**src/rtl/ocr_ctrl_pkg.sv**
```systemverilog
// Shared definitions for the inference sequencer control slice:
// FSM state encoding, published status codes and SPI command bytes.
package ocr_ctrl_pkg;

  typedef enum logic [2:0] {
    ST_IDLE,
    ST_RX_IMG,
    ST_COMMIT,
    ST_INFER,
    ST_DONE,
    ST_ERROR
  } state_t;

  localparam logic [3:0] STATUS_IDLE     = 4'h0;
  localparam logic [3:0] STATUS_RX       = 4'h1;
  localparam logic [3:0] STATUS_COMMIT   = 4'h2;
  localparam logic [3:0] STATUS_DONE     = 4'h3;
  localparam logic [3:0] STATUS_BUF_FULL = 4'hC;
  localparam logic [3:0] STATUS_CS_ABORT = 4'hD;
  localparam logic [3:0] STATUS_BAD_CMD  = 4'hE;
  localparam logic [3:0] STATUS_TIMEOUT  = 4'hF;

  localparam logic [7:0] CMD_LOAD  = 8'hA0;
  localparam logic [7:0] CMD_CLEAR = 8'hC0;

  // States in which a pending SPI byte is consumed; COMMIT and INFER leave it pending.
  function automatic logic accepts_bytes(input state_t s);
    return (s == ST_IDLE) || (s == ST_DONE) || (s == ST_RX_IMG) || (s == ST_ERROR);
  endfunction

endpackage

```
**src/rtl/inference_sequencer_if.sv**
```systemverilog
// SPI-receiver and image-buffer side signals of the inference sequencer.
//   master : the sequencer (consumes SPI bytes, drives buffer writes/clear)
//   slave  : the SPI receiver / image buffer side
interface inference_sequencer_if #(
  parameter int ADDR_W = 7
);
  logic [7:0]        spi_rx_data;
  logic              spi_byte_valid;
  logic              spi_cs_n;
  logic              byte_taken;
  logic              buffer_full;
  logic              buffer_write_en;
  logic [ADDR_W-1:0] buffer_write_addr;
  logic [7:0]        buffer_write_data;
  logic              clear_buffer;

  modport master (
    input  spi_rx_data, spi_byte_valid, spi_cs_n, buffer_full,
    output byte_taken, buffer_write_en, buffer_write_addr, buffer_write_data, clear_buffer
  );

  modport slave (
    output spi_rx_data, spi_byte_valid, spi_cs_n, buffer_full,
    input  byte_taken, buffer_write_en, buffer_write_addr, buffer_write_data, clear_buffer
  );
endinterface

```
**src/rtl/inference_watchdog.sv**
```systemverilog
// Inference watchdog: counts enabled cycles since the last clear.
//   clk, rst_n : clock, asynchronous active-low reset
//   clear      : synchronous clear of count and expire (priority over enable)
//   enable     : count one cycle
//   expire     : registered, high once the count has reached TIMEOUT_CYCLES-1
module inference_watchdog #(
  parameter int TIMEOUT_CYCLES = 1_000_000
) (
  input  logic clk,
  input  logic rst_n,
  input  logic clear,
  input  logic enable,
  output logic expire
);
  localparam int CNT_W = (TIMEOUT_CYCLES > 2) ? $clog2(TIMEOUT_CYCLES) : 1;
  localparam logic [CNT_W-1:0] LAST = CNT_W'(TIMEOUT_CYCLES - 1);

  logic [CNT_W-1:0] cnt;
  logic [CNT_W-1:0] cnt_next;

  assign cnt_next = cnt + CNT_W'(1);

  always_ff @(posedge clk or negedge rst_n) begin
    if (!rst_n) begin
      cnt    <= '0;
      expire <= 1'b0;
    end else if (clear) begin
      cnt    <= '0;
      expire <= 1'b0;
    end else if (enable) begin
      cnt    <= cnt_next;
      expire <= (cnt_next == LAST);
    end
  end
endmodule

```
**src/rtl/inference_sequencer.sv**
```systemverilog
// Control FSM between SPI byte receiver, 113-byte image buffer and BNN core.
//   clk, rst_n      : clock, asynchronous active-low reset
//   bus (master)    : SPI byte handshake, buffer write port and buffer clear
//   result_ready/out: BNN completion and class
//   bnn_enable      : level while inference runs; bnn_clear: one-cycle pulse
//   status_code_reg : current status; result_reg/result_valid: latched class
// All outputs are registered.
module inference_sequencer
  import ocr_ctrl_pkg::*;
#(
  parameter int IMG_BYTES      = 113,
  parameter int ADDR_W         = 7,
  parameter int TIMEOUT_CYCLES = 1_000_000
) (
  input  logic                  clk,
  input  logic                  rst_n,
  inference_sequencer_if.master bus,
  input  logic                  result_ready,
  input  logic [3:0]            result_out,
  output logic                  bnn_enable,
  output logic                  bnn_clear,
  output logic [3:0]            status_code_reg,
  output logic [3:0]            result_reg,
  output logic                  result_valid
);
  localparam logic [ADDR_W-1:0] LAST_ADDR = ADDR_W'(IMG_BYTES - 1);

  state_t            state, state_d;
  logic [ADDR_W-1:0] cnt, cnt_d;
  logic              cs_n_q;
  logic              consume, cs_rise, wd_expire, wd_clear, wd_en;
  logic              taken_d, wen_d, clrbuf_d, bclr_d, bnn_en_d, rvalid_d;
  logic [ADDR_W-1:0] waddr_d;
  logic [7:0]        wdata_d;
  logic [3:0]        status_d, result_d;

  assign consume  = bus.spi_byte_valid && !bus.byte_taken && accepts_bytes(state);
  assign cs_rise  = bus.spi_cs_n && !cs_n_q;
  assign wd_en    = (state == ST_INFER);
  assign wd_clear = !wd_en;

  inference_watchdog #(.TIMEOUT_CYCLES(TIMEOUT_CYCLES)) u_watchdog (
    .clk    (clk),
    .rst_n  (rst_n),
    .clear  (wd_clear),
    .enable (wd_en),
    .expire (wd_expire)
  );

  always_comb begin
    state_d  = state;
    cnt_d    = cnt;
    taken_d  = consume;
    wen_d    = 1'b0;
    waddr_d  = bus.buffer_write_addr;
    wdata_d  = bus.buffer_write_data;
    clrbuf_d = 1'b0;
    bclr_d   = 1'b0;
    status_d = status_code_reg;
    result_d = result_reg;
    rvalid_d = result_valid;

    case (state)
      ST_IDLE, ST_DONE: begin
        if (consume) begin
          if (bus.spi_rx_data == CMD_LOAD) begin
            state_d  = ST_RX_IMG;
            cnt_d    = '0;
            rvalid_d = 1'b0;
            status_d = STATUS_RX;
          end else if (bus.spi_rx_data == CMD_CLEAR) begin
            state_d  = ST_IDLE;
            clrbuf_d = 1'b1;
            bclr_d   = 1'b1;
            rvalid_d = 1'b0;
            status_d = STATUS_IDLE;
          end else begin
            state_d  = ST_ERROR;
            status_d = STATUS_BAD_CMD;
          end
        end
      end
      ST_RX_IMG: begin
        // Final byte beats a coincident CS rise; an abort or overflow drops the byte.
        if (consume && cnt == LAST_ADDR) begin
          wen_d    = 1'b1;
          waddr_d  = cnt;
          wdata_d  = bus.spi_rx_data;
          state_d  = ST_COMMIT;
          status_d = STATUS_COMMIT;
        end else if (cs_rise) begin
          state_d  = ST_ERROR;
          clrbuf_d = 1'b1;
          status_d = STATUS_CS_ABORT;
        end else if (bus.buffer_full && cnt < LAST_ADDR) begin
          state_d  = ST_ERROR;
          status_d = STATUS_BUF_FULL;
        end else if (consume) begin
          wen_d   = 1'b1;
          waddr_d = cnt;
          wdata_d = bus.spi_rx_data;
          cnt_d   = cnt + ADDR_W'(1);
        end
      end
      ST_COMMIT: state_d = ST_INFER;
      ST_INFER: begin
        if (result_ready) begin
          result_d = result_out;
          rvalid_d = 1'b1;
          state_d  = ST_DONE;
          status_d = STATUS_DONE;
        end else if (wd_expire) begin
          state_d  = ST_ERROR;
          status_d = STATUS_TIMEOUT;
        end
      end
      ST_ERROR: begin
        if (consume && bus.spi_rx_data == CMD_CLEAR) begin
          state_d  = ST_IDLE;
          clrbuf_d = 1'b1;
          bclr_d   = 1'b1;
          rvalid_d = 1'b0;
          status_d = STATUS_IDLE;
        end
      end
      default: state_d = ST_IDLE;
    endcase

    bnn_en_d = (state_d == ST_INFER);
  end

  always_ff @(posedge clk or negedge rst_n) begin
    if (!rst_n) begin
      state                 <= ST_IDLE;
      cnt                   <= '0;
      cs_n_q                <= 1'b1;
      bus.byte_taken        <= 1'b0;
      bus.buffer_write_en   <= 1'b0;
      bus.buffer_write_addr <= '0;
      bus.buffer_write_data <= '0;
      bus.clear_buffer      <= 1'b0;
      bnn_enable            <= 1'b0;
      bnn_clear             <= 1'b0;
      status_code_reg       <= STATUS_IDLE;
      result_reg            <= '0;
      result_valid          <= 1'b0;
    end else begin
      state                 <= state_d;
      cnt                   <= cnt_d;
      cs_n_q                <= bus.spi_cs_n;
      bus.byte_taken        <= taken_d;
      bus.buffer_write_en   <= wen_d;
      bus.buffer_write_addr <= waddr_d;
      bus.buffer_write_data <= wdata_d;
      bus.clear_buffer      <= clrbuf_d;
      bnn_enable            <= bnn_en_d;
      bnn_clear             <= bclr_d;
      status_code_reg       <= status_d;
      result_reg            <= result_d;
      result_valid          <= rvalid_d;
    end
  end
endmodule

```
**src/flat_wrapper.sv**
```systemverilog
// flat-port wrapper written by rule: the top's interface ports become plain ports
module inference_sequencer_flat import ocr_ctrl_pkg::*;
#(
  parameter int IMG_BYTES      = 113,
  parameter int ADDR_W         = 7,
  parameter int TIMEOUT_CYCLES = 1_000_000
)
  (clk, rst_n, result_ready, result_out, bnn_enable, bnn_clear, status_code_reg, result_reg, result_valid, bus_spi_rx_data, bus_spi_byte_valid, bus_spi_cs_n, bus_buffer_full, bus_byte_taken, bus_buffer_write_en, bus_buffer_write_addr, bus_buffer_write_data, bus_clear_buffer);
  inference_sequencer_if #(.ADDR_W(ADDR_W)) bus_i ();
  input  logic clk;
  input  logic rst_n;
  input  logic result_ready;
  input  logic [3:0] result_out;
  output logic bnn_enable;
  output logic bnn_clear;
  output logic [3:0] status_code_reg;
  output logic [3:0] result_reg;
  output logic result_valid;
  input wire logic [$bits(bus_i.spi_rx_data)-1:0] bus_spi_rx_data;
  input wire logic [$bits(bus_i.spi_byte_valid)-1:0] bus_spi_byte_valid;
  input wire logic [$bits(bus_i.spi_cs_n)-1:0] bus_spi_cs_n;
  input wire logic [$bits(bus_i.buffer_full)-1:0] bus_buffer_full;
  output wire logic [$bits(bus_i.byte_taken)-1:0] bus_byte_taken;
  output wire logic [$bits(bus_i.buffer_write_en)-1:0] bus_buffer_write_en;
  output wire logic [$bits(bus_i.buffer_write_addr)-1:0] bus_buffer_write_addr;
  output wire logic [$bits(bus_i.buffer_write_data)-1:0] bus_buffer_write_data;
  output wire logic [$bits(bus_i.clear_buffer)-1:0] bus_clear_buffer;
  assign bus_i.spi_rx_data = bus_spi_rx_data;
  assign bus_i.spi_byte_valid = bus_spi_byte_valid;
  assign bus_i.spi_cs_n = bus_spi_cs_n;
  assign bus_i.buffer_full = bus_buffer_full;
  assign bus_byte_taken = bus_i.byte_taken;
  assign bus_buffer_write_en = bus_i.buffer_write_en;
  assign bus_buffer_write_addr = bus_i.buffer_write_addr;
  assign bus_buffer_write_data = bus_i.buffer_write_data;
  assign bus_clear_buffer = bus_i.clear_buffer;
  inference_sequencer #(.IMG_BYTES(IMG_BYTES), .ADDR_W(ADDR_W), .TIMEOUT_CYCLES(TIMEOUT_CYCLES)) u_core (.clk(clk), .rst_n(rst_n), .bus(bus_i), .result_ready(result_ready), .result_out(result_out), .bnn_enable(bnn_enable), .bnn_clear(bnn_clear), .status_code_reg(status_code_reg), .result_reg(result_reg), .result_valid(result_valid));
endmodule
```
**config.mk**
```make
export PLATFORM = asap7
export DESIGN_NAME = inference_sequencer_flat
export DESIGN_NICKNAME = d
export VERILOG_FILES = /design/src/rtl/ocr_ctrl_pkg.sv /design/src/rtl/inference_sequencer_if.sv /design/src/rtl/inference_watchdog.sv /design/src/rtl/inference_sequencer.sv /design/src/flat_wrapper.sv
export SDC_FILE = /design/constraint.sdc
export NUM_CORES = 1
export LEC_CHECK = 0
export ABC_AREA = 1
export BUFFER_PORTS_ARGS = -buffer_cell BUFx2_ASAP7_75t_R
export CORE_ASPECT_RATIO = 1.75
export CORE_MARGIN = 1.2
export CORE_UTILIZATION = 53
export CORNER = WC
export DETAILED_ROUTE_END_ITERATION = 7
export GPL_ROUTABILITY_DRIVEN = 0
export PLACE_DENSITY = 0.78
export SYNTH_ARGS = -nofsm -noshare
export SYNTH_HDL_FRONTEND = slang
export SYNTH_SLANG_ARGS = --single-unit
```
**constraint.sdc**
```tcl
# times in ps, capacitances in fF
create_clock -name clk -period 440 [get_ports clk]
set_clock_uncertainty 15 [all_clocks]
set_input_delay 88 -clock clk [delete_from_list [all_inputs] [get_ports clk]]
set_output_delay 88 -clock clk [all_outputs]
set_load 1 [all_outputs]
```
**asap7_excerpts/config.mk**
```make
# Excerpt of asap7/config.mk
# The design's config.mk overrides what is set with ?=.
export DONT_USE_CELLS          = *x1p*_ASAP7* *xp*_ASAP7*
export DONT_USE_CELLS          += SDF* ICG*
export MIN_ROUTING_LAYER       ?= M2
export MIN_CLK_ROUTING_LAYER   ?= M4
export MAX_ROUTING_LAYER       ?= M7
```
**asap7_excerpts/tech.lef**
```lef
# Excerpt of asap7/lef/asap7_tech_1x_201209.lef
LAYER M1
  TYPE ROUTING ;
  DIRECTION VERTICAL ;
  PITCH 0.036 ;
  WIDTH 0.018 ;
END M1
LAYER M2
  TYPE ROUTING ;
  DIRECTION HORIZONTAL ;
  WIDTH 0.018 ;
  PITCH 0.045 0.036 ;
END M2
LAYER M3
  TYPE ROUTING ;
  DIRECTION VERTICAL ;
  PITCH 0.036 ;
  WIDTH 0.018 ;
END M3
LAYER M4
  TYPE ROUTING ;
  DIRECTION HORIZONTAL ;
  PITCH 0.048 ;
  WIDTH 0.024 ;
END M4
LAYER M5
  TYPE ROUTING ;
  DIRECTION VERTICAL ;
  PITCH 0.048 ;
  WIDTH 0.024 ;
END M5
LAYER M6
  TYPE ROUTING ;
  DIRECTION HORIZONTAL ;
  PITCH 0.064 ;
  WIDTH 0.032 ;
END M6
LAYER M7
  TYPE ROUTING ;
  DIRECTION VERTICAL ;
  PITCH 0.064 ;
  WIDTH 0.032 ;
  TYPE ROUTING ;
  DIRECTION VERTICAL ;
END M7
# Excerpt of asap7/lef/asap7sc7p5t_28_R_1x_220121a.lef
SITE asap7sc7p5t
  CLASS CORE ;
  SIZE 0.054 BY 0.270 ;
END asap7sc7p5t
```
**asap7_excerpts/setRC.tcl**
```tcl
# Excerpt of asap7/setRC.tcl
# kohm/um and fF/um, for estimates until the routed wires are extracted.
set_layer_rc -layer M2 -resistance 4.62311E-02 -capacitance 1.84542E-01
set_layer_rc -layer M3 -resistance 3.63251E-02 -capacitance 1.53955E-01
set_layer_rc -layer M4 -resistance 2.03083E-02 -capacitance 1.89434E-01
set_layer_rc -layer M5 -resistance 1.93005E-02 -capacitance 1.71593E-01
set_layer_rc -layer M6 -resistance 1.18619E-02 -capacitance 1.76146E-01
set_layer_rc -layer M7 -resistance 1.25311E-02 -capacitance 1.47030E-01
set_wire_rc -signal -resistance 3.23151E-02 -capacitance 1.73323E-01
set_wire_rc -clock -resistance 5.13971E-02 -capacitance 1.44549E-01
```
**asap7_excerpts/cells.lib**
```liberty
/* Parts of the Liberty data used for synthesis and timing (excerpt, values as in the source).
   Cells: for some kinds of gate, the type with the most instances after synthesis of the first run.
   It also covers part of the worst setup path after layout of the first run. Delay tables are given
   for some arcs of that path. The other tables are samples, cut to their first index points. Units
   and nominal conditions, the same in each file, are given once. Other cells, attributes and tables
   are omitted. */
/* asap7/lib/NLDM/asap7sc7p5t_INVBUF_RVT_SS_nldm_220122.lib.gz */
library (asap7sc7p5t_INVBUF_RVT_SS_nldm_211120) {
  delay_model : table_lookup;
  capacitive_load_unit (1,ff);
  leakage_power_unit : "1pW";
  time_unit : "1ps";
  voltage_unit : "1V";
  input_threshold_pct_fall : 50;
  input_threshold_pct_rise : 50;
  nom_temperature : 100;
  nom_voltage : 0.63;
  output_threshold_pct_fall : 50;
  output_threshold_pct_rise : 50;
  slew_lower_threshold_pct_fall : 10;
  slew_lower_threshold_pct_rise : 10;
  slew_upper_threshold_pct_fall : 90;
  slew_upper_threshold_pct_rise : 90;
  operating_conditions (PVT_0P63V_100C) {
    process : 1;
    temperature : 100;
    voltage : 0.63;
  }
  lu_table_template (delay_template_7x7_x1) {
    variable_1 : input_net_transition;
    variable_2 : total_output_net_capacitance;
  }
  cell (BUFx3_ASAP7_75t_R) {
    area : 0.08748;
    pin (Y) {
      direction : output;
      function : "A";
      timing () {
        related_pin : "A";
        timing_sense : positive_unate;
        timing_type : combinational;
        cell_rise (delay_template_7x7_x1) {
          index_1 ("5, 10, 20, 40, 80, 160, 320");
          index_2 ("1.44, 2.88, 5.76, 11.52, 23.04, 46.08, 92.16");
          values ( \
            "21.6123, 25.3873, 32.0785, 44.7256, 69.5331, 118.873, 217.384", \
            "23.3848, 27.1437, 33.8478, 46.5008, 71.3093, 120.657, 219.173", \
            "27.1431, 30.8771, 37.5719, 50.2205, 75.0318, 124.384, 222.905", \
            "33.8486, 37.6256, 44.2903, 56.9299, 81.7746, 131.14, 229.669", \
            "43.5504, 47.4832, 54.324, 67.0602, 91.8163, 141.166, 239.709", \
            "57.0291, 61.3566, 68.4197, 81.1013, 105.991, 155.123, 253.688", \
            "75.1665, 80.082, 87.7301, 100.672, 125.284, 174.562, 273.628" \
          );
        }
      }
    }
    pin (A) {
      direction : input;
      capacitance : 0.587707;
    }
  }
  cell (INVx1_ASAP7_75t_R) {
    area : 0.04374;
    leakage_power () {
      value : 707.158;
    }
    pin (Y) {
      direction : output;
      function : "!A";
    }
    pin (A) {
      direction : input;
      capacitance : 0.578766;
    }
  }
}
/* asap7/lib/NLDM/asap7sc7p5t_OA_RVT_SS_nldm_211120.lib.gz */
library (asap7sc7p5t_OA_RVT_SS_nldm_211120) {
  power_lut_template (power_template_7x7_x1) {
    variable_1 : input_transition_time;
    variable_2 : total_output_net_capacitance;
  }
  cell (OAI21x1_ASAP7_75t_R) {
    area : 0.11664;
    leakage_power () {
      value : 1909.21;
    }
    pin (Y) {
      direction : output;
      function : "(!A1 * !A2) + (!B)";
      internal_power () {
        related_pin : "B";
        when : "(!A1 * A2)";
        rise_power (power_template_7x7_x1) {
          index_1 ("5, 10, 20");
          index_2 ("0.72, 1.44, 2.88");
          values ( \
            "0.260313, 0.26357, 0.266428", \
            "0.255686, 0.258936, 0.263544", \
            "0.249446, 0.253824, 0.256895" \
          );
        }
      }
    }
    pin (A1) {
      direction : input;
      capacitance : 1.02824;
    }
    pin (A2) {
      direction : input;
      capacitance : 0.874367;
    }
    pin (B) {
      direction : input;
      capacitance : 1.16756;
    }
  }
}
/* asap7/lib/NLDM/asap7sc7p5t_SEQ_RVT_SS_nldm_220123.lib */
library (asap7sc7p5t_SEQ_RVT_SS_nldm_220123) {
  lu_table_template (delay_template_7x7) {
    variable_1 : input_net_transition;
    variable_2 : total_output_net_capacitance;
  }
  power_lut_template (passive_power_template_7x1) {
    variable_1 : input_transition_time;
  }
  cell (DFFASRHQNx1_ASAP7_75t_R) {
    area : 0.37908;
    leakage_power () {
      value : 4004.39;
    }
    pin (QN) {
      direction : output;
      function : "IQN";
      timing () {
        related_pin : "CLK";
        timing_sense : non_unate;
        timing_type : rising_edge;
        cell_fall (delay_template_7x7) {
          index_1 ("5, 10, 20, 40, 80, 160, 320");
          index_2 ("0.72, 1.44, 2.88, 5.76, 11.52, 23.04, 46.08");
          values ( \
            "80.3453, 89.6984, 103.894, 124.444, 157.11, 215.258, 327.35", \
            "82.1774, 91.5516, 105.75, 126.286, 158.988, 217.08, 329.112", \
            "85.879, 95.2297, 109.433, 129.978, 162.66, 220.817, 332.963", \
            "92.7843, 102.134, 116.347, 136.878, 169.595, 227.733, 339.94", \
            "103.8, 113.186, 127.4, 147.952, 180.674, 238.76, 350.848", \
            "119.48, 128.851, 143.06, 163.615, 196.357, 254.443, 366.515", \
            "141.763, 151.05, 165.217, 185.76, 218.484, 276.574, 388.898" \
          );
        }
      }
    }
    pin (CLK) {
      direction : input;
      capacitance : 0.433982;
      internal_power () {
        when : "(!D * !RESETN * !SETN * !QN)";
        rise_power (passive_power_template_7x1) {
          index_1 ("5, 10, 20");
          values ( \
            "0.212268, 0.210696, 0.208206" \
          );
        }
      }
    }
    pin (D) {
      direction : input;
      capacitance : 0.527811;
    }
    pin (RESETN) {
      direction : input;
      capacitance : 0.704025;
    }
    pin (SETN) {
      direction : input;
      capacitance : 1.02641;
    }
    ff (IQN,IQNN) {
      clear : "!SETN";
      clocked_on : "CLK";
      next_state : "!D";
      preset : "!RESETN";
    }
  }
}
/* asap7/lib/NLDM/asap7sc7p5t_SIMPLE_RVT_SS_nldm_211120.lib.gz */
library (asap7sc7p5t_SIMPLE_RVT_SS_nldm_211120) {
  lu_table_template (delay_template_7x7_x1) {
    variable_1 : input_net_transition;
    variable_2 : total_output_net_capacitance;
  }
  cell (NAND2x1_ASAP7_75t_R) {
    area : 0.08748;
    leakage_power () {
      value : 1019.9;
    }
    pin (Y) {
      direction : output;
      function : "(!A) + (!B)";
    }
    pin (A) {
      direction : input;
      capacitance : 0.924899;
    }
    pin (B) {
      direction : input;
      capacitance : 0.924444;
    }
  }
  cell (NAND3x1_ASAP7_75t_R) {
    area : 0.16038;
    pin (Y) {
      direction : output;
      function : "(!A) + (!B) + (!C)";
      timing () {
        related_pin : "A";
        timing_sense : negative_unate;
        timing_type : combinational;
        cell_fall (delay_template_7x7_x1) {
          index_1 ("5, 10, 20, 40, 80, 160, 320");
          index_2 ("0.72, 1.44, 2.88, 5.76, 11.52, 23.04, 46.08");
          values ( \
            "9.91002, 13.1097, 19.3751, 31.7994, 56.5648, 106.048, 204.956", \
            "11.3986, 14.6918, 20.8988, 33.2693, 58.0365, 107.487, 206.385", \
            "14.2021, 17.6987, 23.9396, 36.3754, 61.1315, 110.574, 209.354", \
            "17.8964, 22.6275, 30.3172, 43.0242, 67.6707, 117.351, 216.255", \
            "22.1788, 28.7532, 39.1506, 55.1175, 80.3064, 129.677, 227.941", \
            "26.8772, 35.8147, 50.0353, 71.5136, 104.922, 155.488, 254.135", \
            "30.9103, 43.0095, 61.9817, 91.9815, 137.135, 203.588, 307.842" \
          );
        }
      }
    }
    pin (A) {
      direction : input;
      capacitance : 1.2053;
    }
    pin (B) {
      direction : input;
      capacitance : 1.17111;
    }
    pin (C) {
      direction : input;
      capacitance : 1.11928;
    }
  }
  cell (NOR2x1_ASAP7_75t_R) {
    area : 0.08748;
    leakage_power () {
      value : 1352.53;
    }
    pin (Y) {
      direction : output;
      function : "(!A * !B)";
    }
    pin (A) {
      direction : input;
      capacitance : 0.940205;
    }
    pin (B) {
      direction : input;
      capacitance : 0.955654;
    }
  }
}
```
=== After elaboration in Yosys (flattened, before gate mapping) ===
Index checks and enable logic that the tools add are counted.

* Order comparisons: 1
* Add/sub/neg operators: 2
* Multiply operators: 0
* Reduce and logical (&&, ||, !) cells: 22
* Equality and inequality tests: 23
* Shift operators: 0
* Mux-type cells: 56
* Bitwise operators: 0
* Div/mod/pow operators: 0

{| class="wikitable"
|+ Operators with widths
! operator !! number
|-
| two-way mux 7 bit || 10
|-
| two-way mux 4 bit || 9
|-
| two-way mux 8 bit || 4
|-
| two-way mux 3 bit || 9
|-
| adder 20 x 1 -> 20 bit, second input constant || 1
|-
| == test 20 bit, second input constant || 1
|-
| two-way mux 20 bit || 1
|-
| two-way mux 1 bit || 17
|-
| == test 8 bit, second input constant || 2
|-
| one-hot mux 4 bit (4 select lines) || 1
|-
| one-hot mux 3 bit (5 select lines) || 1
|-
| one-hot mux 7 bit (2 select lines) || 1
|-
| inequality test 2 bit, second input constant || 6
|-
| AND reduction 5 bit || 2
|-
| == test 3 x 2 -> 1 bit, second input constant || 3
|-
| inequality test 2 x 1 -> 1 bit, second input constant || 4
|-
| adder 7 x 1 -> 7 bit, second input constant || 1
|-
| == test 7 bit, second input constant || 1
|-
| < comparator 7 bit, second input constant || 1
|-
| AND reduction 7 bit || 1
|-
| == test 3 bit, second input constant || 2
|-
| logical AND 1 bit || 6
|-
| one-hot mux 1 bit (3 select lines) || 2
|-
| inequality test 4 x 3 -> 1 bit, second input constant || 1
|-
| 13 further kinds || 17
|}

* Bits in registers: 61
* Word-level logic and storage cells: 119
* Bits in read-only memories: 0
* Memories kept: 0
* Output and inout bits: 29
* Latch bits: 0
* RAM bits: 0

=== Depth between registers and ports, before layout ===
Gate-level depths: netlist of the first run.

* Depth in word-level cells: 10
* Mapped depth: 11
* Depth with buffers taken out: 11

=== Modules after synthesis ===
From an unflattened synthesis of the first run, not the netlist that was laid out.

* Cells, all modules: 448
* Area total of the unflattened synthesis: 58.859 µm²

{| class="wikitable"
|+ Modules (own cells, without submodules)
! module !! instances !! sequential area each (µm²) !! area an instance (µm²) !! cells each
|-
| inference_sequencer || 1 || 14.784 || 36.596 || 279
|-
| inference_watchdog || 1 || 7.961 || 22.264 || 169
|}

=== Worst setup path before layout of the first run ===
Ideal clock, no wire load.

* Kind: register to register
* From: reg u_core.state[0]
* To: reg u_core.bus.buffer_write_addr[2] (netlist name)
* Stages on the path, launching flop included: 11
* Setup time: 38.5 ps
* Data arrival time: 403.8 ps
* Path buffers: 2
* Setup slack: -17.2 ps
* Cell sequence: DFFASRHQNx1 > INVx2 > AND3x1 > INVx2 > OR2x6 > INVx4 > OR2x6 > BUFx12f > BUFx12f > NAND2x2 > OAI21x1

* Word-level cells in the longest chain between the ends: 8

{| class="wikitable"
|+ RTL lines
! what !! RTL line !! source
|-
| from (decl) || inference_sequencer.sv:28 || <nowiki>state_t state, state_d;</nowiki>
|-
| from (signal assigned) || inference_sequencer.sv:148 || <nowiki>state <= state_d;</nowiki>
|-
| == test 3 bit / logical NOT 3 bit (equally long branches) || ocr_ctrl_pkg.sv:28 || <nowiki>return (s == ST_IDLE) || (s == ST_DONE) || (s == ST_RX_IMG) || (s == ST_ERROR);</nowiki>
|-
| logical OR 1 bit (3 in a row) || ocr_ctrl_pkg.sv:28 ||
|-
| logical AND 1 bit || inference_sequencer.sv:37 || <nowiki>assign consume = bus.spi_byte_valid && !bus.byte_taken && accepts_bytes(state);</nowiki>
|-
| logical AND 1 bit || inference_sequencer.sv:85 || <nowiki>if (consume && cnt == LAST_ADDR) begin</nowiki>
|-
| inequality test 2 bit (no source line), or another cell as far along || -- ||
|-
| AND reduction 4 bit (no source line) || -- ||
|}

Several ways; a longest one is shown, not always the timed one.
A chain may end at the register's enable or synchronous reset.

=== Worst setup path after layout of the first run ===
* From: reg u_core.u_watchdog.cnt[1]
* To: reg u_core.u_watchdog.expire

* Word-level cells in the longest chain between the ends: 3

{| class="wikitable"
|+ RTL lines
! what !! RTL line !! source
|-
| from (decl) || inference_watchdog.sv:18 || <nowiki>logic [CNT_W-1:0] cnt;</nowiki>
|-
| from (signal assigned) || inference_watchdog.sv:31 || <nowiki>cnt <= cnt_next;</nowiki>
|-
| adder 20 x 1 -> 20 bit || inference_watchdog.sv:21 || <nowiki>assign cnt_next = cnt + CNT_W'(1);</nowiki>
|-
| == test 20 bit || inference_watchdog.sv:32 || <nowiki>expire <= (cnt_next == LAST);</nowiki>
|-
| two-way mux 1 bit || inference_watchdog.sv:27 || <nowiki>end else if (clear) begin</nowiki>
|-
| to (signal assigned) || inference_watchdog.sv:32 ||
|-
| to (decl) || inference_watchdog.sv:13 || <nowiki>output logic expire</nowiki>
|}

No other way between the ends.

=== The excerpt's cells in the synthesized netlist of the first run ===
{| class="wikitable"
|+ Instances and area
! library cell !! number !! area of all instances (µm²)
|-
| INVx1 || 63 || 2.756
|-
| DFFASRHQNx1 || 60 || 22.745
|-
| NAND2x1 || 42 || 3.674
|-
| OAI21x1 || 37 || 4.316
|-
| NOR2x1 || 36 || 3.149
|-
| NAND3x1 || 3 || 0.481
|-
| BUFx3 || 1 || 0.087
|-
| other types (25) || 139 || 16.140
|-
| total || 381 || 53.348
|}

=== Slew, load and delay along the final worst setup path of the first run ===
Extracted parasitics: loads include the wires, and delays are computed at the effective capacitance, not at the whole load.

* Kind: register to register
* Clock arrival at the launching flip-flop: 89.1 ps

{| class="wikitable"
|+ Arc by arc
! library cell !! pins !! edge in and out !! input wire delay (ps) !! slew at the input (ps) !! load (fF) !! cell delay (ps) !! output arrival (ps)
|-
| DFFASRHQNx1 || CLK -> QN || rise -> fall || 0.0 || 30.5 || 2.70 || 111.1 || 200.2
|-
| NOR2x2 || B -> Y || fall -> rise || 0.2 || 58.6 || 7.97 || 49.1 || 249.6
|-
| NAND2x2 || A -> Y || rise -> fall || 1.2 || 72.8 || 2.61 || 26.2 || 277.0
|-
| NOR2x2 || A -> Y || fall -> rise || 0.2 || 25.8 || 7.91 || 40.0 || 317.2
|-
| BUFx3 || A -> Y || rise -> rise || 0.7 || 66.2 || 0.94 || 38.8 || 356.7
|-
| AOI21x1 || A2 -> Y || rise -> fall || 0.1 || 13.6 || 1.13 || 14.9 || 371.6
|-
| NOR2x1 || B -> Y || fall -> rise || 0.1 || 26.8 || 2.82 || 32.1 || 403.8
|-
| NAND3x1 || A -> Y || rise -> fall || 0.8 || 49.4 || 1.14 || 21.9 || 426.5
|-
| NOR2x1 || A -> Y || fall -> rise || 0.1 || 26.1 || 1.05 || 21.8 || 448.4
|-
| NAND2x1 || A -> Y || rise -> fall || 0.1 || 23.7 || 1.04 || 16.9 || 465.4
|-
| NOR2x1 || B -> Y || fall -> rise || 0.1 || 18.3 || 0.62 || 15.3 || 480.8
|}

* Data arrival time: 480.8 ps
* Required time: 485.1 ps
* Setup slack: 4.3 ps

==> results.py, run 1 <==
metrics = {
    "critical_path": {
        "crit_path_end_kind": "flop",
        "path_max_fanout": 6,
        "reg2reg_depth": 10,
        "crit_path_start_kind": "flop",
        "r2r_slack_ps": 4,
        "crit_type": "flop to flop",
        "cp.required_ps": 485,
        "arrival_ps": 481,
    },
    "routing": {
        "routedWlPerCell_um": 1.60,
        "drt_iter0_drc": 45,
        "drt-total-wl_um": 1010,
        "drc": 0,
        "viasPerCell": 5.75,
        "first_pass_iters": 3,
        "via_count": 3639,
        "ant_nets": 0,
    },
    "layout": {
        "multi_input_area_um2": 26.8,
        "nFillCells": 503,
        "drive_gt1_share_pct": 33.5,
        "most-common-layout-cells": "77 x BUFx2, 63 x INVx1, 60 x DFFASRHQNx1, 60 x TIEHIx1, 40 x NAND2x1",
        "reg_top3": "u_core.u_watchdog.cnt x20, u_core.bus.buffer_write_data x8",
        "diodes": 0,
        "largest_reg_flops": 20,
        "final_common_cell": "BUFx2",
        "syn_to_final_growth_pct": 26.9,
        "fin_cells": 633,
        "area.sequential_um2": 22.7,
        "regMostFlops": "u_core.u_watchdog.cnt",
        "layout.nets": 550,
        "final_util_pct": 69.6,
    },
    "place": {
        "dp_cells": 606,
        "dp_slack_ps": -4.74,
        "post-dp-hpwl_um": 811,
        "io_buffers": 46,
    },
    "sta": {
        "rsz0062_at_grt": "true",
        "fmax_mhz": 2300,
        "final.period_utilization_pct": 99.0,
        "relSlewSlack_pct": 42.5,
        "finalSetupViolCount": 0,
        "final-hold-violation-count": 0,
        "slew_violations": 0,
        "fin_crit_ps": 436,
        "hold_slack_ps": 4.22,
        "setup_ws_ps": 4.28,
        "max_slew.worst_pin.slew_ps": 184,
    },
    "logic_synthesis": {
        "synth_flop_cell": "DFFASRHQNx1",
        "synth_area_per_cell_um2": 0.140,
        "synth_area_leaders": "DFFASRHQNx1 43%, OAI21x1 8.1%, NAND2x1 6.9%",
        "synth_top_area_share_pct": 42.6,
        "synth.ff_latch_count": 60,
        "yosysWarningCount": 1,
        "async_flop_share_pct": 100,
        "yosysTopAreaCell": "DFFASRHQNx1",
        "ys_types": 32,
        "yosysSeqAreaShare_pct": 42.6,
        "netlist_area_um2": 53.3,
        "synth_cells": 381,
    },
    "global_route": {
        "use_m2_pct": 13.7,
        "grt_busiest_layer": "M3",
        "grt_use_total_pct": 8.36,
        "gr-usage-m4_pct": 2.44,
        "grt_max_degree": 37,
        "overflow": 0,
        "grt_pass1_vias": 3631,
        "grt_first_pass_wirelength_um": 1650,
        "use_m3_pct": 20.6,
    },
    "power": {
        "static-leakage-power_nw": 729,
        "vdd_drop_max_uv": 1850,
        "power.density_mw_per_mm2": 5660,
        "p_int_w": 0.000246,
        "clockPowerShare_pct": 27.1,
        "power_frac_seq_pct": 36.5,
        "p_sw_w": 0.000136,
        "p_total_w": 0.000383,
        "p_comb_share_pct": 36.5,
        "p_sw_share_pct": 35.6,
    },
    "clocking": {
        "clock_sinks": 60,
        "cts_buffers": 9,
        "root_buffer": "BUFx4",
        "cts_buffer_depth": 2,
        "cts_tree": "built",
        "htreeDepth": 3,
        "path_clk_slew_ps": 31,
        "clk_latency_ps": 89,
    },
    "run_status": {
        "outcome": "finished clean",
    },
    "floorplanning": {
        "io_pins": 47,
        "die_h_um": 15.7,
        "start_util_pct": 54.8,
        "die-area_um2": 156,
        "die_w_um": 9.98,
        "rows": 48,
        "coreArea_um2": 97.3,
    },
    "run": {
        "drv_cap": 0,
    },
    "worst_hold_path": {
        "hp-class": "input port to asynchronous set/reset pin",
    },
}
## synthesized netlist by cell type (2+ instances only)
cell / count
AND3x1: 21
AO21x1: 17
NAND2x1: 42
OAI21x1: 37
OR4x1: 2
OR2x6: 2
XOR2x2: 6
INVx1: 63
AOI21x1: 9
NAND3x1: 3
NOR3x1: 9
BUFx12f: 3
INVx2: 6
OR3x1: 5
AND2x2: 14
NOR2x2: 3
AND3x4: 2
NOR2x1: 36
BUFx2: 4
DFFASRHQNx1: 60
NAND2x2: 18
OA21x2: 7
NAND3x2: 2
INVx4: 2
## critical path, stage by stage, from the launching register on
cell and delay (ps):
DFFASRHQNx1 111, NOR2x2 49, NAND2x2 26, NOR2x2 40, BUFx3 39, AOI21x1 15
NOR2x1 32, NAND3x1 22, NOR2x1 22, NAND2x1 17, NOR2x1 15
## through the flow
step           cell area [um^2]  setup TNS, ps
6_report                   67.7              0
5_1_grt                    67.7          -18.7
4_1_cts                    66.1              0
3_5_place_dp               63.9          -4.74
3_3_place_gp               63.9              0
2_1_floorplan              56.1          -12.7
## final timing paths
path | from | to
worst max-delay path | u_core.u_watchdog.cnt[1] | u_core.u_watchdog.expire
worst min-delay path | rst_n | u_core.bus.clear_buffer
worst max register to register | u_core.u_watchdog.cnt[1] | u_core.u_watchdog.expire
worst min register to register | u_core.bus.buffer_write_data[7] | u_core.bus.buffer_write_data[7]
max in group asynchronous | rst_n | u_core.bus.buffer_write_data[2]
min in group clk | bus_spi_rx_data[1] | u_core.bus.buffer_write_data[1]
## logic make-up after synthesis
logic type,count (synthesis),synth area share (%)
AO/OA/AOI/OAI,71,14.4
XOR/XNOR,7,2.13
buffers and inverters,80,8.61
flip-flops,60,42.6
other,1,0.0820
AND/OR/NAND/NOR,162,32.1
## power groups by stage
stage / Clock [W] / Sequential [W] / Combinational (W)
floorplan: 0 / 0.000142 / 0.0000936
global placement: 0 / 0.000142 / 0.000136
detailed placement: 0 / 0.000142 / 0.000137
CTS: 0.000105 / 0.000140 / 0.000138
global route: 0.000109 / 0.000141 / 0.000148
finish: 0.000104 / 0.000140 / 0.000140
## layer usage
layer  vias up  wire, um  part of all wire (%)
M7           -         0                     0
M6           0         0                     0
M5           0        46                   4.6
M4          44        63                   6.2
M3         178       624                    62
M2        1994       275                    27
M1        1423         -                     -
## final cells by class
| cell class | instances | area share, % |
|---|---|---|
| clock buffer | 14 | 2.59 |
| clock inverter | 2 | 0.237 |
| inverter | 71 | 4.85 |
| multi-input combinational | 240 | 39.6 |
| sequential | 60 | 33.6 |
| tap | 96 | 4.14 |
| tie | 60 | 3.88 |
| timing repair buffer | 90 | 11.2 |
## timing repair
action                     CTS  global route
cloned                       0             1
setup endpoints to repair    1            17
hold buffers                 1             0
setup buffers                1             8
resized for setup            2            14
hold endpoints to repair     1             0
pin swaps                    1            12
No activity file was read; power rests on OpenSTA's default activity.
==> run 2: changes to the inputs <==
- ABC_AREA: 1 -> not set
- CAP_MARGIN: not set -> 20
- CORE_UTILIZATION: 53 -> 52
- PLACE_DENSITY: 0.78 -> 0.77
- REMOVE_ABC_BUFFERS: not set -> 1
==> run 2 against run 1 <==
- worst hold slack better by 9.9 ps
- area after synthesis is 14% lower
- the flow now finishes with violations (setup timing)
- final area is 1.9% lower
- critical endpoint unchanged
- register-to-register slack worse by 73 ps
- critical path type unchanged
- worst setup slack worse by 73 ps
- non-clock buffer count is 62 higher
- combinational power is 34% higher
- sequential power hardly changed
- synthesized cell count is 17% lower
==> results.py, run 2 <==
metrics = {
    "run_status": {
        "outcome": "finished with violations",
        "violations": "setup timing",
    },
    "routing": {
        "drt_iter0_drc": 52,
        "drc": 0,
        "ant_nets": 0,
        "viasPerCell": 5.99,
        "routedWlPerCell_um": 1.70,
        "via_count": 3709,
        "drt-total-wl_um": 1050,
        "first_pass_iters": 4,
    },
    "logic_synthesis": {
        "synth_cells": 317,
        "yosysSeqAreaShare_pct": 49.7,
        "yosysWarningCount": 1,
        "yosysTopAreaCell": "DFFASRHQNx1",
        "synth.ff_latch_count": 60,
        "async_flop_share_pct": 100,
        "synth_flop_cell": "DFFASRHQNx1",
        "synth_area_per_cell_um2": 0.144,
        "synth.most_common_cell": "DFFASRHQNx1",
        "synth_area_leaders": "DFFASRHQNx1 50%, NAND2x1 4.8%, INVx1 4.6%",
        "synth_top_area_share_pct": 49.7,
        "ys_types": 34,
        "yosys-top-cells-count": "60 x DFFASRHQNx1, 48 x INVx1, 25 x NAND2x1, 20 x AND3x1, 20 x AO21x1",
        "netlist_area_um2": 45.8,
    },
    "worst_hold_path": {
        "hp-class": "input port to asynchronous set/reset pin",
    },
    "critical_path": {
        "arrival_ps": 552,
        "critPathLaunch": "u_core.u_watchdog.cnt[3]",
        "critPathMaxStageDelay_ps": 98,
        "crit_path_end_kind": "flop",
        "cp_top_family": "simple AND/OR/NAND/NOR gates",
        "cpMaxStageDelayCell": "DFFASRHQNx1",
        "crit_path_start_kind": "flop",
        "critical_path_buf_inv_count": 0,
        "path_cells": "OR4x2, OR5x2, OR2x2, XOR2x1, OR5x1, AOI211x1",
        "crit_type": "flop to flop",
        "path_max_fanout": 6,
        "timing.rr.start": "u_core.u_watchdog.cnt[3]",
        "cp.required_ps": 483,
    },
    "place": {
        "io_buffers": 46,
        "dp_cells": 583,
        "post-dp-hpwl_um": 736,
    },
    "global_route": {
        "grt_use_total_pct": 9.28,
        "grt_pass1_vias": 3683,
        "overflow": 0,
        "grt_max_degree": 30,
        "grt_first_pass_wirelength_um": 1640,
    },
    "floorplanning": {
        "rows": 45,
        "die-area_um2": 141,
        "io_pins": 47,
        "die_h_um": 14.8,
        "die_w_um": 9.49,
        "start_util_pct": 53.7,
        "coreArea_um2": 85.3,
    },
    "sta": {
        "final-hold-violation-count": 0,
        "max_slew.worst_pin.slew_ps": 139,
        "finalSetupViolCount": 30,
        "fmax_mhz": 1960,
        "rsz0062_at_grt": "true",
        "relSlewSlack_pct": 56.6,
        "setup_ws_ps": -69.1,
        "slew_violations": 0,
        "final.period_utilization_pct": 116,
        "fin_crit_ps": 509,
    },
    "layout": {
        "nFillCells": 386,
        "fin_cells": 619,
        "multi_input_area_um2": 21.4,
        "drive_gt1_share_pct": 46.9,
        "syn_to_final_growth_pct": 45.1,
        "final_common_cell": "BUFx2",
        "largest_reg_flops": 20,
        "area.sequential_um2": 22.7,
        "reg_top3": "u_core.u_watchdog.cnt x20, u_core.bus.buffer_write_data x8",
        "diodes": 0,
        "most-common-layout-cells": "114 x BUFx2, 60 x DFFASRHQNx1, 60 x TIEHIx1",
        "layout.nets": 542,
        "regMostFlops": "u_core.u_watchdog.cnt",
    },
    "power": {
        "p_int_w": 0.000284,
        "p_comb_share_pct": 43.3,
        "clockPowerShare_pct": 23.6,
        "static-leakage-power_nw": 793,
        "p_sw_w": 0.000149,
        "p_total_w": 0.000433,
        "p_sw_share_pct": 34.3,
        "vdd_drop_max_uv": 2050,
        "power_frac_seq_pct": 33.1,
        "power.density_mw_per_mm2": 6520,
    },
    "clocking": {
        "htreeDepth": 3,
        "cts_buffer_depth": 2,
        "root_buffer": "BUFx4",
        "clock_sinks": 60,
        "cts_buffers": 9,
        "path_clk_slew_ps": 32,
        "cts_tree": "built",
        "clk_latency_ps": 90,
    },
    "run": {
        "drv_cap": 0,
    },
}
[run 2: changes by cell type after synthesis, sizes merged, moves of 8 or more]
cell and change:
INV -23, NAND2 -35, NOR2 -25, OA21 +9, OR5 +8, OAI21 -29, OR4 +8
[run 2: per-stage QoR]
stage	TNS [ps]	worst slack, ps	utilization [%]	instance area (um^2)	hold WS, ps
floorplan	-3523	-172	-	47.3	30.2
global placement	-919	-67.1	70.1	59.8	67.2
detailed placement	-1035	-74.3	70.1	59.8	69.1
CTS	-563	-70.4	75.7	64.6	11.8
global route	-1063	-82.8	77.9	66.4	7.39
finish	-854	-69.1	77.9	66.4	14.2
[run 2: layout make-up]
type	instances	area share [%]
clock buffers	14	2.52
repair buffers	152	19.5
well taps	90	3.95
tie cells	60	3.95
flip-flops and latches	60	34.2
inverters	48	3.29
multi-input cells	193	32.3
clock inverters	2	0.241
[run 2: repair_timing]
action,4_1_cts,5_1_grt
gates resized for setup,44,36
endpoints found under the hold margin,27,0
endpoints found under the setup margin,35,50
gates cloned,4,0
hold buffers,2,0
pin swaps,19,18
setup buffers,12,2
[run 2: metal layers]
metal  vias up  global-route usage, %  wire length (um)
M1        1411                      -                 -
M2        2029                   16.2               294
M3         227                   22.3               627
M4          42                   2.78                85
M5           0                   3.19                42
M6           0                      0                 0
M7           -                      0                 0
[run 2: worst paths after layout]
kind | endpoint | slack [ps] | cells past startpoint
max | u_core.u_watchdog.expire | -69 | 6
min in group clk | u_core.bus.buffer_write_data[2] | 15 | 2
max in group asynchronous | u_core.u_watchdog.cnt[4] | 264 | 3
min | u_core.bus.clear_buffer | 14 | 2
min reg2reg | u_core.result_valid | 68 | 1
max reg2reg | u_core.u_watchdog.expire | -69 | 6
[run 2: cells by family after synthesis]
| logic type | count (synthesis) | synth area share [%] |
|---|---|---|
| XOR/XNOR | 9 | 3.25 |
| AND/OR/NAND/NOR | 123 | 25.6 |
| buffers and inverters | 63 | 6.97 |
| flip-flops | 60 | 49.7 |
| other | 1 | 0.0955 |
| AO/OA/AOI/OAI | 61 | 14.4 |
[run 2: worst reg2reg max path, delay by kind of cell, from the launching register on]
family	cells	stage delay [ps]
and+or+nand+nor	4	301
xor gates and xnor gates	1	40
AOI/OAI and AO/OA	1	23
DFF	1	98
[run 2: power groups by stage]
| stage | logic, W | clock network (W) | registers (W) |
|---|---|---|---|
| 6_report | 0.000188 | 0.000102 | 0.000143 |
| 2_1_floorplan | 0.0000971 | 0 | 0.000150 |
| 4_1_cts | 0.000175 | 0.000103 | 0.000142 |
| 3_3_place_gp | 0.000163 | 0 | 0.000144 |
| 3_5_place_dp | 0.000164 | 0 | 0.000144 |
| 5_1_grt | 0.000196 | 0.000107 | 0.000145 |
==> run 3: changes to the inputs <==
- BUFFER_PORTS_ARGS: -buffer_cell BUFx2_ASAP7_75t_R -> -buffer_cell BUFx4_ASAP7_75t_R
- CORE_UTILIZATION: 52 -> 53
- PLACE_DENSITY: 0.77 -> 0.78
- SYNTH_HIERARCHICAL: not set -> 1
- SYNTH_MINIMUM_KEEP_SIZE: not set -> 0
==> run 3 against run 2 <==
- the run still ends with setup timing unresolved
- sequential power about the same
- final area grew 3.7%
- worst setup slack better by 13 ps
- register-to-register slack better by 13 ps
- synthesized cell count up 13%
- wire length is 0.95% higher
- via count increased by 6.1%
- critical path depth did not move
- count of clock-buffer cells in the layout down 2
- critical path type unchanged
- critical endpoint is now u_core/u_watchdog/expire
- largest cell class unchanged
- largest power group unchanged
- highest routed layer unchanged
==> results.py, run 3 <==
metrics = {
    "sta": {
        "rsz0062_at_grt": "true",
        "finalSetupViolCount": 20,
        "relSlewSlack_pct": 55.1,
        "final-hold-violation-count": 0,
        "hold_slack_ps": 5.48,
        "fin_crit_ps": 496,
        "final.period_utilization_pct": 113,
        "max_slew.worst_pin.slew_ps": 144,
        "slew_violations": 0,
        "setup_ws_ps": -55.9,
        "fmax_mhz": 2020,
    },
    "floorplanning": {
        "die_h_um": 15.2,
        "die_w_um": 9.74,
        "die-area_um2": 148,
        "start_util_pct": 54.0,
        "rows": 47,
        "io_pins": 47,
        "coreArea_um2": 92.5,
    },
    "critical_path": {
        "crit_path_start_kind": "flop",
        "arrival_ps": 542,
        "critPathMaxStageDelay_ps": 98,
        "crit_path_end_kind": "flop",
        "cp.required_ps": 486,
        "path_cells": "OR4x2, OR3x1, OR4x1, XOR2x2, AND5x1, AO32x1",
        "cpMaxStageDelayCell": "DFFASRHQNx1",
        "crit_type": "flop to flop",
        "path_max_fanout": 4,
    },
    "layout": {
        "largest_reg_flops": 20,
        "reg_top3": "u_core/u_watchdog/cnt x20, u_core/bus.buffer_write_data x8",
        "layout.nets": 564,
        "final_util_pct": 74.5,
        "fin_area_um2": 68.9,
        "most-common-layout-cells": "61 x BUFx2, 60 x DFFASRHQNx1, 60 x TIEHIx1",
        "syn_to_final_growth_pct": 37.9,
        "regMostFlops": "u_core/u_watchdog/cnt",
        "diodes": 0,
        "nFillCells": 442,
        "final_common_cell": "BUFx2",
        "drive_gt1_share_pct": 42.1,
    },
    "logic_synthesis": {
        "synth.most_common_cell": "DFFASRHQNx1",
        "async_flop_share_pct": 100,
        "synth.ff_latch_count": 60,
        "yosys-top-cells-count": "60 x DFFASRHQNx1, 53 x INVx1, 28 x OR3x1, 23 x AO21x1, 23 x NAND2x1",
        "yosysWarningCount": 34,
        "synth_area_per_cell_um2": 0.140,
        "yosysTopAreaCell": "DFFASRHQNx1",
        "yosysSeqAreaShare_pct": 45.5,
        "synth_cells": 358,
        "synth_area_leaders": "DFFASRHQNx1 46%, OR3x1 4.9%, INVx1 4.6%",
        "netlist_area_um2": 50.0,
        "synth_top_area_share_pct": 45.5,
        "ys_types": 38,
        "synth_flop_cell": "DFFASRHQNx1",
    },
    "clocking": {
        "clk_latency_ps": 90,
        "cts_buffers": 9,
        "cts_buffer_depth": 2,
        "root_buffer": "BUFx4",
        "clock_sinks": 60,
        "htreeDepth": 3,
        "cts_tree": "built",
        "path_clk_slew_ps": 32,
    },
    "routing": {
        "routedWlPerCell_um": 1.64,
        "via_count": 3936,
        "drc": 0,
        "drt-total-wl_um": 1060,
        "first_pass_iters": 3,
        "ant_nets": 0,
        "drt_iter0_drc": 57,
        "viasPerCell": 6.10,
    },
    "place": {
        "post-dp-hpwl_um": 795,
        "dpl_cell_area_um2": 63.2,
        "dp_slack_ps": -58.4,
        "io_buffers": 46,
    },
    "global_route": {
        "grt_max_degree": 39,
        "grt_pass1_vias": 3833,
        "overflow": 0,
        "grt_first_pass_wirelength_um": 1700,
        "grt_use_total_pct": 8.82,
    },
    "power": {
        "p_sw_share_pct": 33.7,
        "power.density_mw_per_mm2": 6700,
        "p_int_w": 0.000305,
        "static-leakage-power_nw": 816,
        "vdd_drop_max_uv": 1810,
        "p_comb_share_pct": 46.8,
        "power_frac_seq_pct": 30.9,
        "p_sw_w": 0.000156,
        "clockPowerShare_pct": 22.2,
    },
    "run_status": {
        "violations": "setup timing",
        "outcome": "finished with violations",
    },
    "worst_hold_path": {
        "hp-class": "input port to asynchronous set/reset pin",
    },
    "run": {
        "drv_cap": 0,
    },
}
run 3: worst max-delay path: cells and delay by family (launching register included):
family           cells  cell delay [ps]
flip-flops           1               98
XOR/XNOR             1               57
AND/OR/NAND/NOR      4              260
AO/OA/AOI/OAI        1               37
run 3: power by group through the flow:
stage | clock, W | sequential [W] | combinational, W
after global routing | 0.000108 | 0.000144 | 0.000226
after floorplan | 0 | 0.000149 | 0.000117
after detailed placement | 0 | 0.000146 | 0.000200
final | 0.000103 | 0.000143 | 0.000216
after CTS | 0.000104 | 0.000143 | 0.000206
after global placement | 0 | 0.000145 | 0.000197
run 3: stage by stage:
stage	cells	setup TNS, ps	total power (W)
after detailed placement	602	-822	0.000346
final	645	-294	0.000462
after CTS	634	-260	0.000453
after floorplan	390	-4705	0.000266
after global placement	602	-648	0.000342
after global routing	645	-482	0.000478
run 3: final cells by class:
cell class / count / area, um^2 / share of cell area, %
inverter: 55 / 2.51 / 3.64
clock inverter: 4 / 0.335 / 0.487
multi-input combinational: 215 / 22.7 / 33.0
timing repair buffer: 145 / 13.7 / 19.8
tap: 94 / 2.74 / 3.98
clock buffer: 12 / 1.53 / 2.22
sequential: 60 / 22.7 / 33.0
tie: 60 / 2.62 / 3.81
run 3: kinds of logic (layout without fill, tap and decap cells):
family	after synthesis	count (layout)	synth area share (%)
other	2	60	0.175
AO/OA/AOI/OAI	69	69	15.0
buffers and inverters	81	216	9.78
flip-flops	60	60	45.5
AND/OR/NAND/NOR	133	133	25.3
XOR/XNOR	13	13	4.20
run 3: worst paths after layout:
kind	startpoint	endpoint	slack [ps]	cells past startpoint
setup / recovery	u_core/u_watchdog/cnt[3]	u_core/u_watchdog/expire	-56	6
hold / removal	rst_n	u_core/bus.buffer_write_addr[1]	5	1
setup reg to reg	u_core/u_watchdog/cnt[3]	u_core/u_watchdog/expire	-56	6
hold reg to reg	u_core/result_valid	u_core/result_valid	69	1
max in group asynchronous	rst_n	u_core/u_watchdog/cnt[5]	284	2
min in group clk	bus_spi_cs_n	u_core/cs_n_q	23	2
run 3: routing by layer:
layer | track usage (%) | wire [um] | vias to the layer above
M5 | 3.64 | 48 | 0
M2 | 14.4 | 318 | 2170
M4 | 2.09 | 60 | 47
M6 | 0 | 0 | 0
M1 | - | - | 1515
M7 | 0 | 0 | -
M3 | 22.1 | 632 | 204
run 3: what timing repair did:
item,CTS,global route
hold endpoints to repair,1,0
pin swaps,33,24
setup endpoints to repair,38,29
setup buffers,15,13
hold buffers,1,0
resized for setup,31,20
